==> config.mk <==
export PLATFORM = ihp-sg13g2
export DESIGN_NAME = display_eight_reader
export DESIGN_NICKNAME = d
export VERILOG_FILES = /design/src/rtl/display_pkg.sv /design/src/rtl/display_eight_reader_seg_to_nibble.sv /design/src/rtl/display_eight_reader.sv
export SDC_FILE = /design/constraint.sdc
export NUM_CORES = 1
export LEC_CHECK = 0
export ABC_CLOCK_PERIOD_IN_PS = 4430
export BUFFER_PORTS_ARGS = -buffer_cell sg13g2_buf_2
export CAP_MARGIN = 15
export CORE_MARGIN = 30
export CORE_UTILIZATION = 55
export DETAILED_ROUTE_END_ITERATION = 16
export GPL_TIMING_DRIVEN = 0
export PLACE_DENSITY = 0.77
export SLEW_MARGIN = 20
export SYNTH_ARGS = -nofsm -noshare
export SYNTH_HDL_FRONTEND = slang
export SYNTH_SLANG_ARGS = --single-unit
==> constraint.sdc <==
create_clock -name clk -period 4.43 [get_ports clk]
set_clock_uncertainty 0.1 [all_clocks]
set_input_delay 0.443 -clock clk [delete_from_list [all_inputs] [get_ports clk]]
set_output_delay 0.443 -clock clk [all_outputs]
set_load 0.01 [all_outputs]
==> src/rtl/display_pkg.sv <==
// Segment encodings and state type shared by the seven-segment readback path.
package display_pkg;
  localparam int NUM_DIGITS = 2;
  localparam int SEG_W      = 7;
  localparam int NIB_W      = 4;

  // Active-low, bit0=a .. bit6=g
  localparam logic [SEG_W-1:0] SEG_HEX_0 = 7'h40;
  localparam logic [SEG_W-1:0] SEG_HEX_1 = 7'h79;
  localparam logic [SEG_W-1:0] SEG_HEX_2 = 7'h24;
  localparam logic [SEG_W-1:0] SEG_HEX_3 = 7'h30;
  localparam logic [SEG_W-1:0] SEG_HEX_4 = 7'h19;
  localparam logic [SEG_W-1:0] SEG_HEX_5 = 7'h12;
  localparam logic [SEG_W-1:0] SEG_HEX_6 = 7'h02;
  localparam logic [SEG_W-1:0] SEG_HEX_7 = 7'h78;
  localparam logic [SEG_W-1:0] SEG_HEX_8 = 7'h00;
  localparam logic [SEG_W-1:0] SEG_HEX_9 = 7'h10;
  localparam logic [SEG_W-1:0] SEG_HEX_A = 7'h08;
  localparam logic [SEG_W-1:0] SEG_HEX_B = 7'h03;
  localparam logic [SEG_W-1:0] SEG_HEX_C = 7'h46;
  localparam logic [SEG_W-1:0] SEG_HEX_D = 7'h21;
  localparam logic [SEG_W-1:0] SEG_HEX_E = 7'h06;
  localparam logic [SEG_W-1:0] SEG_HEX_F = 7'h0E;
  localparam logic [SEG_W-1:0] SEG_BLANK = 7'h7F;

  typedef enum logic {TRACK, PENDING} state_t;
endpackage

==> src/rtl/display_eight_reader_seg_to_nibble.sv <==
// Combinational seven-segment to hex nibble decoder; unknown patterns flag illegal and read 0.
module seg_to_nibble
  import display_pkg::*;
(
  input  logic [SEG_W-1:0] i_seg,
  output logic [NIB_W-1:0] o_nib,
  output logic             o_err
);
  always_comb begin
    o_nib = '0;
    o_err = 1'b0;
    case (i_seg)
      SEG_HEX_0: o_nib = 4'h0;
      SEG_HEX_1: o_nib = 4'h1;
      SEG_HEX_2: o_nib = 4'h2;
      SEG_HEX_3: o_nib = 4'h3;
      SEG_HEX_4: o_nib = 4'h4;
      SEG_HEX_5: o_nib = 4'h5;
      SEG_HEX_6: o_nib = 4'h6;
      SEG_HEX_7: o_nib = 4'h7;
      SEG_HEX_8: o_nib = 4'h8;
      SEG_HEX_9: o_nib = 4'h9;
      SEG_HEX_A: o_nib = 4'hA;
      SEG_HEX_B: o_nib = 4'hB;
      SEG_HEX_C: o_nib = 4'hC;
      SEG_HEX_D: o_nib = 4'hD;
      SEG_HEX_E: o_nib = 4'hE;
      SEG_HEX_F: o_nib = 4'hF;
      default:   o_err = 1'b1;
    endcase
  end
endmodule

==> src/rtl/display_eight_reader.sv <==
// Recovers the byte shown on a two-digit seven-segment bus after a stability filter.
// Optional drop counter enabled by DISPLAY_READER_DROP_CNT_EN.
module display_eight_reader
  import display_pkg::*;
#(
  parameter int STABLE_CYCLES = 4,
  parameter int CNT_W         = 8
) (
  input  logic                 clk,
  input  logic                 rst_n,
  input  logic [SEG_W-1:0]     first_led,
  input  logic [SEG_W-1:0]     second_led,
  output logic [7:0]           out_data,
  output logic [1:0]           out_err,
  output logic                 out_valid,
`ifdef DISPLAY_READER_DROP_CNT_EN
  output logic [7:0]           drop_count,
  input  logic                 drop_clear,
`endif
  input  logic                 out_ready
);
  localparam int PAIR_W = NUM_DIGITS * SEG_W;
  localparam logic [CNT_W-1:0] STB    = CNT_W'(STABLE_CYCLES);
  localparam logic [CNT_W-1:0] STB_M1 = CNT_W'(STABLE_CYCLES - 1);

  logic [PAIR_W-1:0] r_samp;
  logic [CNT_W-1:0]  r_cnt;
  logic [PAIR_W-1:0] r_last;
  logic              r_last_vld;
  state_t            r_state;
  logic [7:0]        r_data;
  logic [1:0]        r_err;

  logic [PAIR_W-1:0]                       w_in;
  logic                                    w_eq, w_qual, w_new, w_hs;
  logic [NUM_DIGITS-1:0][SEG_W-1:0]        w_seg;
  logic [NUM_DIGITS-1:0][NIB_W-1:0]        w_nib;
  logic [NUM_DIGITS-1:0]                   w_err;

  assign w_in   = {second_led, first_led};
  assign w_eq   = (w_in == r_samp);
  assign w_qual = w_eq && (r_cnt == STB_M1);
  // Only a pair that differs from the last one emitted counts as new
  assign w_new  = w_qual && (!r_last_vld || (r_samp != r_last));
  assign w_hs   = (r_state == PENDING) && out_ready;
  assign w_seg  = r_samp;

  for (genvar g = 0; g < NUM_DIGITS; g++) begin : g_dig
    seg_to_nibble u_dec (
      .i_seg (w_seg[g]),
      .o_nib (w_nib[g]),
      .o_err (w_err[g])
    );
  end

  always_ff @(posedge clk or negedge rst_n) begin
    if (!rst_n) begin
      r_samp <= {PAIR_W{1'b1}};
      r_cnt  <= '0;
    end else begin
      r_samp <= w_in;
      if (!w_eq)            r_cnt <= '0;
      else if (r_cnt != STB) r_cnt <= r_cnt + CNT_W'(1);
    end
  end

  always_ff @(posedge clk or negedge rst_n) begin
    if (!rst_n) begin
      r_state    <= TRACK;
      r_data     <= '0;
      r_err      <= '0;
      r_last     <= '0;
      r_last_vld <= 1'b0;
    end else begin
      case (r_state)
        TRACK: if (w_new) begin
          r_data     <= w_nib;
          r_err      <= w_err;
          r_last     <= r_samp;
          r_last_vld <= 1'b1;
          r_state    <= PENDING;
        end
        PENDING: if (w_hs) begin
          if (w_new) begin
            r_data     <= w_nib;
            r_err      <= w_err;
            r_last     <= r_samp;
            r_last_vld <= 1'b1;
          end else begin
            r_state <= TRACK;
          end
        end
        default: r_state <= TRACK;
      endcase
    end
  end

`ifdef DISPLAY_READER_DROP_CNT_EN
  logic       w_drop;
  logic [7:0] r_drop;
  assign w_drop = (r_state == PENDING) && !out_ready && w_new;

  always_ff @(posedge clk or negedge rst_n) begin
    if (!rst_n)                        r_drop <= '0;
    else if (drop_clear)               r_drop <= '0;
    else if (w_drop && r_drop != 8'hFF) r_drop <= r_drop + 8'd1;
  end
  assign drop_count = r_drop;
`endif

  assign out_data  = r_data;
  assign out_err   = r_err;
  assign out_valid = (r_state == PENDING);
endmodule

# [Word level (Yosys, flattened, before mapping)]
# Cells that the tools add are included.
[op_classes] n_lt_le_gt_ge=0 n_eq_ne=36 bitwise=1 mux=21 n_reduce_logical=9 shifts=0 add_sub_neg=1 div=0 multipliers=0
[op_table] operator="$pmux 4 s15" count=2
[op_table] operator="$eq 7x7->1 const B" count=8
[op_table] operator="$eq 7x5->1 const B" count=6
[op_table] operator="$eq 7x6->1 const B" count=6
[op_table] operator="$mux 8" count=4
[op_table] operator="$reduce_or 16->1" count=2
[op_table] operator="$eq 7x2->1 const B" count=4
[op_table] operator="$eq 7x4->1 const B" count=4
[op_table] operator="$mux 14" count=2
[op_table] operator="$pmux 14 s2" count=1
[op_table] operator="$pmux 8 s2" count=1
[op_table] operator="$eq 14x14->1" count=1
[op_table] operator="$eq 7x3->1 const B" count=2
[op_table] operator="$logic_not 7->1" count=2
[op_table] operator="$ne 14x14->1" count=1
[op_table] operator="$add 8x1->8 const B" count=1
[op_table] operator="$eq 8x2->1 const B" count=1
[op_table] operator="$ne 8x3->1 const B" count=1
[op_table] operator="$mux 1" count=6
[op_table] operator="$mux 2" count=2
[op_table] operator="$ne 2x1->1 const B" count=2
[op_table] operator="$pmux 1 s2" count=2
[op_table] operator="$pmux 2 s2" count=1
[op_table] operator="$logic_and 1x1->1" count=3
[op_table] operator="3 further kinds" count=3
[word_totals] ff_bits=48 romBits=0 mem_bits_rw=0 output_inout_bits=11 latch_bits=0 in_bits=17 mem_count=0 wordCells=75

# [Longest topological paths before layout]
# Gate-level depths: netlist of the first run.
[depth] word_depth=6 mapped_depth=10 mapped_depth_nobuf=6

# [Modules after synthesis]
# From an unflattened synthesis of the first run, not the netlist that was laid out.
[hier_totals] cells_unflattened=277 hier_area_um2=4971.2
[modules_own_cells] mod="display_eight_reader" instances=1 seq_area_each_um2=2351.5 cells_per_inst=173 area_per_inst_um2=3842.9
[modules_own_cells] mod="seg_to_nibble" instances=2 seq_area_each_um2=0.0 cells_per_inst=52 area_per_inst_um2=564.2

# [Worst setup path after synthesis of the first run]
# No wires, ideal clock.
[synth_timing] path_type="input to register" startpoint="in first_led[6]" endpoint="reg r_last[10]" path_buffers=4 path_stages=9 required_time_ps=4202 slack_ps=2791 t_arrival_ps=1410 setup_ps=128 cell_sequence="xnor2_1 nor4_2 nand4_1 buf_4 or4_1 buf_4 buf_8 buf_8 o21ai_1"
[synth_between] elab_chain_len=6
[synth_lines] element="start, declared" line="display_eight_reader.sv:11" rtl="input logic [SEG_W-1:0] first_led,"
[synth_lines] element="$eq 14x14->1 (*)" line="display_eight_reader.sv:41" rtl="assign w_eq = (w_in == r_samp);"
[synth_lines] element="$logic_and 1x1->1 (*)" line="display_eight_reader.sv:42" rtl="assign w_qual = w_eq && (r_cnt == STB_M1);"
[synth_lines] element="$logic_and 1x1->1 (*)" line="display_eight_reader.sv:44" rtl="assign w_new = w_qual && (!r_last_vld || (r_samp != r_last));"
[synth_lines] element="$mux 14 (*)"
[synth_lines] element="$mux 14"
[synth_lines] element="$pmux 14 s2 (*)"
[synth_lines] element="end signal, assigned" line="display_eight_reader.sv:79" rtl="r_last <= r_samp;"
[synth_lines] element="end signal, assigned" line="display_eight_reader.sv:87" rtl="r_last <= r_samp;"
[synth_lines] element="end, declared" line="display_eight_reader.sv:28" rtl="logic [PAIR_W-1:0] r_last;"
# Every way passes the cells marked *; elsewhere a longest branch is shown, timed or not. The select of a mux whose other input is x is not followed.
# A chain may end at the register's enable or synchronous reset.

# [Worst setup path after layout of the first run]
[layout_timing] startpoint="reg r_samp[13]" endpoint="reg r_last[9]"
[layout_between] elab_chain_len=6 elab_cells_between_ends=8 cone_classes="eq/ne: 2; mux: 3; reduce/logical: 3"
[layout_lines] element="start, declared" line="display_eight_reader.sv:26" rtl="logic [PAIR_W-1:0] r_samp;"
[layout_lines] element="start signal, assigned" line="display_eight_reader.sv:58" rtl="r_samp <= {PAIR_W{1'b1}};"
[layout_lines] element="start signal, assigned" line="display_eight_reader.sv:61" rtl="r_samp <= w_in;"
[layout_lines] element="$eq 14x14->1 / $ne 14x14->1 (equally long branches)" line="display_eight_reader.sv:41, display_eight_reader.sv:44"
[layout_lines] element="$logic_and 1x1->1 / $logic_or 1x1->1 (equally long branches)" line="display_eight_reader.sv:42, display_eight_reader.sv:44"
[layout_lines] element="$logic_and 1x1->1 (*)" line="display_eight_reader.sv:44"
[layout_lines] element="$mux 14 (*)"
[layout_lines] element="$mux 14"
[layout_lines] element="$pmux 14 s2 (*)"
# Marks and branches as above.

==> results.cfg, run 1 <==
[sta]
slew_headroom = 0.887
rsz0062_at_grt = no
period_needed_ns = 2.34
fmax_mhz = 428
final.setup.worst_slack_ns = 2.09
hold_ws_ns = 0.185
slew_violations = 0
drv_fanout = 0
fin_tns_setup_ns = 0
hold_viol = 0
setup_violations = 0
tightest_slew_ns = 0.283
period_share = 0.528

[cells_and_area]
final_cells = 379
diodes = 0
stdcell_area_mm2 = 0.00554
nNetsFinal = 398
fin_util = 0.620
area_growth_pct = 11.8
drive_gt1_frac = 0.127

[worst_setup_path]
path_class = reg -> reg
crit_path_max_fanout = 8
worst_setup_path_end_kind = flip-flop
worst_setup_path_start_kind = flip-flop
rrSetupSlack_ns = 2.09
required_ns = 4.42
crit_arrival_ns = 2.33

[pwr]
p_leak_nw = 239
power.density_mw_per_mm2 = 147
vdd_drop_max_mv = 1.86
total_power_mw = 0.812

[logic_synthesis]
synthFlopType = dfrbpq_1
ys_top_cells_by_area = dfrbpq_1, o21ai_1, nand2_1
synthesis.area_mm2 = 0.00495
synth.most_common_cell = dfrbpq_1
synth_commonest_cells = dfrbpq_1, nand2_1, o21ai_1, inv_1
syn-num-nets = 331
synth_cells = 314
synth-seq-cells = 48
yosys_warnings = 1
yosys.area.top_type = dfrbpq_1
synth.distinct_cells = 28
synth_top_area_share = 0.475
ys_seq_area_frac = 0.475
synth_area_per_cell_um2 = 15.8

[floorplan]
core_mm2 = 0.00894
nWellTaps = 0
num_rows = 25
die-area_mm2 = 0.0240
io_pins = 28
die_y_um = 155
start_util = 0.554
die_w_um = 155

[placement]
dp_hpwl_um = 7380
io_buffers = 27
placed_area_mm2 = 0.00541
globalplace.congestion = 0.500
place_ws_ns = 1.89
place_inst = 370

[clock_network]
cts_made_buffers = 9
cts.sinks = 48
cts_root_buf = buf_4
path_clk_slew_ns = 0.05
clockBufferDepth = 2
cts-resized-gates = 0
cts_tree = done
htree_levels = 3
clock_latency_ns = 0.23
cts_setup_buffers = 0
postCtsHoldBufs = 0

[route]
vias = 2338
post_drt_wl_per_cell_um = 24.1
drcViolationCount = 0
postRouteAntennaNets = 0
drt-total-wl_um = 9150
via_per_inst = 6.17
metal2_length_um = 4400
metal4_wirelength_um = 301
wl_metal3_um = 4420
drt_iter0_drc = 120
dr.pass1.iters = 4

[flow_run]
max-cap-violations = 0

[global_route]
grt_use_total = 0.0520
grt-ovfl-total = 0
grt_pass1_wl_um = 14300
grt_max_degree = 9
antenna_found_initial = 0
grt_pass1_vias = 2365

[worst_hold_path]
hold_class = reg -> reg

[status]
outcome = finished, final reports clean
[report_power, final]
part	switching (mW)	total (mW)	internal, mW
combinational	0.0363	0.0626	0.0263
sequential	0.00413	0.587	0.583
clock	0.0875	0.162	0.0747
total	0.128	0.812	0.684
[flip-flops by register name, indices dropped and copies added (netlist names)]
name	cells
r_last	14
r_samp	14
out_data	8
r_cnt	8
out_err	2
out_valid	1
r_last_vld	1
[per-layer routing]
layer | global-route usage | up-vias | share of wire
Metal1 | - | 1225 | -
Metal2 | 0.125 | 1059 | 0.48
Metal3 | 0.0871 | 52 | 0.48
Metal4 | 0 | 2 | 0.033
Metal5 | 0 | - | 0.0028
[cells by family (layout without fill, tap and decap cells)]
group                     after synthesis  after routing  share of synthesized area
xor gates and xnor gates               36             36                      0.105
buffers and inverters                  45            110                     0.0714
DFF                                    48             48                      0.475
AOI/OAI and AO/OA                      56             56                      0.108
and+or+nand+nor                       126            126                      0.229
muxes                                   3              3                     0.0110
[layout by cell type (no fill, tap or decap), drive strengths merged, types with 3 or more instances in the layout]
master,count
a22oi,3
nand3,14
xnor2,18
a21oi,14
nor3,7
nor4,8
nor2b,10
nand3b,5
nand2b,7
o21ai,33
buf,87
dfrbpq,48
inv,23
and3,3
mux2,3
a21o,5
nand4,10
and2,6
nor2,17
xor2,18
nand2,37
[critical path, cell delays in order, from the launching register on]
cell	delay, ns
dfrbpq_1	0.18
buf_4	0.08
buf_1	0.19
xnor2_1	0.10
nor2_1	0.07
nand4_1	0.20
buf_4	0.14
buf_1	0.15
or4_1	0.23
buf_4	0.09
buf_8	0.07
buf_1	0.19
buf_8	0.13
buf_1	0.16
o21ai_1	0.13
[path summary, 6_finish.rpt]
path | startpoint | to | depth (start not counted)
max in group asynchronous | rst_n | out_data[2]$_DFFE_PN0P_ | 4
worst min-delay path | out_err[1]$_DFFE_PN0P_ | out_err[1]$_DFFE_PN0P_ | 2
min in group asynchronous | rst_n | r_last[12]$_DFFE_PN0P_ | 2
worst max register to register | r_samp[13]$_DFF_PN1_ | r_last[9]$_DFFE_PN0P_ | 14
worst max-delay path | r_samp[13]$_DFF_PN1_ | r_last[9]$_DFFE_PN0P_ | 14
worst min register to register | out_err[1]$_DFFE_PN0P_ | out_err[1]$_DFFE_PN0P_ | 2
[layout make-up]
cell class / count / area (um2)
Buffer: 22 / 229
Clock buffer: 9 / 131
Fill cell: 474 / 3400
Inverter: 23 / 125
Multi-Input combinational cell: 221 / 2250
Sequential cell: 48 / 2350
Timing Repair Buffer: 56 / 455
(Power assumes the default switching activity.)
==> inputs of run 2 (changes only) <==
- ABC_CLOCK_PERIOD_IN_PS: 4430 -> 2000
- CORE_UTILIZATION: 55 -> 53
- clock period: 4.43 -> 2 ns (I/O delays scaled with it)
==> run 2 against run 1 <==
  * Cell count up 4.5%
  * Total power increased by 120%
  * Register-to-register slack got worse by 2.0 ns
  * Clock-buffer cell count unchanged
  * Flip-flop and latch count stayed put
  * Critical path depth is 2 lower
  * First-iteration DRC count increased by 14%
  * Die area rose by 2.3%
  * Sequential share of layout area shrank 2.2 points
  * Via count is 2.2% higher
  * Global-route usage is 0.20 points higher
  * Critical path type unchanged
==> results.cfg, run 2 (same netlist as run 1, synthesis figures left out) <==
[placement]
place_inst = 370
dp_hpwl_um = 7490
place_ws_ns = -0.312
placed_area_mm2 = 0.00541
io_buffers = 27
globalplace.congestion = 0.483

[worst_setup_path]
required_ns = 2.00
crit_path_max_fanout = 8
path_class = reg -> reg
worst_setup_path_end_kind = flip-flop
worst_setup_path_start_kind = flip-flop
crit_arrival_ns = 1.90

[sta]
fin_tns_setup_ns = 0
slew_headroom = 0.911
fmax_mhz = 524
period_share = 0.954
final.setup.worst_slack_ns = 0.0926
hold_ws_ns = 0.104
slew_violations = 0
period_needed_ns = 1.91
drv_fanout = 0
hold_viol = 0
tightest_slew_ns = 0.224
setup_violations = 0

[cells_and_area]
layout_commonest_cell = dfrbpq_1
fin_util = 0.645
final_cells = 396
stdcell_area_mm2 = 0.00585
diodes = 0
nNetsFinal = 415
area_growth_pct = 18.1
final_cell_mix = dfrbpq_1, buf_1, nand2_1
largestRegisters = r_last x14, r_samp x14
drive_gt1_frac = 0.139

[route]
wl_metal3_um = 4540
via_per_inst = 6.04
drt-total-wl_um = 9570
vias = 2390
postRouteAntennaNets = 0
metal2_length_um = 4750
drcViolationCount = 0
post_drt_wl_per_cell_um = 24.2
drt_iter0_drc = 137
metal4_wirelength_um = 268
dr.pass1.iters = 4

[global_route]
grt_use_total = 0.0541
grt-ovfl-total = 0
grt_pass1_wl_um = 15100
grt_pass1_vias = 2465
grtUsagemetal4 = 0.000373
use_metal3 = 0.0909
grtUsagemetal2 = 0.129
antenna_found_initial = 0
grt_max_degree = 9
grt.busiest_layer = Metal2

[clock_network]
clockBufferDepth = 2
clock_latency_ns = 0.23
htree_levels = 3
cts_made_buffers = 9
path_clk_slew_ns = 0.05
cts.sinks = 48
cts_root_buf = buf_4
cts_tree = done

[floorplan]
die_w_um = 157
num_rows = 25
start_util = 0.546
core_mm2 = 0.00907
nWellTaps = 0
io_pins = 28
die-area_mm2 = 0.0245
die_y_um = 157

[pwr]
p_leak_nw = 234
power.density_mw_per_mm2 = 312
total_power_mw = 1.82
vdd_drop_max_mv = 3.87

[status]
outcome = finished, final reports clean

[flow_run]
max-cap-violations = 0

[worst_hold_path]
hold_class = in -> reg
-- run 2: cell types whose count changed in the layout (fill, tap and decap cells not counted), sizes merged --
| cell | previous run | this run |
|---|---|---|
| dlygate4sd3 | 0 | 14 |
| buf | 87 | 90 |
-- run 2: path summary, 6_finish.rpt --
kind                                       from                      to  slack, ns  cells after the start
max reg2reg                r_samp[11]$_DFF_PN1_  r_last[10]$_DFFE_PN0P_       0.09                     12
min reg2reg                r_cnt[0]$_DFFE_PN0P_    r_cnt[0]$_DFFE_PN0P_       0.19                      1
max                        r_samp[11]$_DFF_PN1_  r_last[10]$_DFFE_PN0P_       0.09                     12
min in group asynchronous                 rst_n   r_last[3]$_DFFE_PN0P_       0.18                      2
min                                   out_ready     out_valid$_DFF_PN0_       0.10                      3
max in group asynchronous                 rst_n    r_cnt[4]$_DFFE_PN0P_       1.09                      4
-- run 2: area by class of cell --
type / instances / area [um2]
Fill cell: 461 / 3220
Timing Repair Buffer: 73 / 744
Buffer: 22 / 229
Inverter: 23 / 125
Clock buffer: 9 / 131
Sequential cell: 48 / 2350
Multi-Input combinational cell: 221 / 2270
-- run 2: timing repair --
item,CTS,global route
setup buffers,0,3
pin swaps,1,2
hold buffers,14,0
endpoints found under the hold margin,14,0
resized for setup,8,4
setup endpoints to repair,24,21
-- run 2: critical path: stages, from the launching register on --
cell	delay, ns
dfrbpq_1	0.23
xnor2_1	0.14
nor4_2	0.15
nand4_1	0.18
buf_4	0.13
buf_4	0.09
or4_1	0.21
buf_4	0.09
buf_8	0.08
buf_4	0.10
buf_8	0.09
buf_4	0.09
o21ai_1	0.09
-- run 2: layer usage --
layer,part of all wire,vias up
Metal5,0,-
Metal4,0.028,0
Metal3,0.47,58
Metal2,0.50,1074
Metal1,-,1258
-- run 2: power by group --
group | internal [mW] | switching (mW) | total (mW)
clock | 0.165 | 0.197 | 0.363
sequential | 1.29 | 0.00893 | 1.30
combinational | 0.0753 | 0.0852 | 0.161
total | 1.53 | 0.291 | 1.82
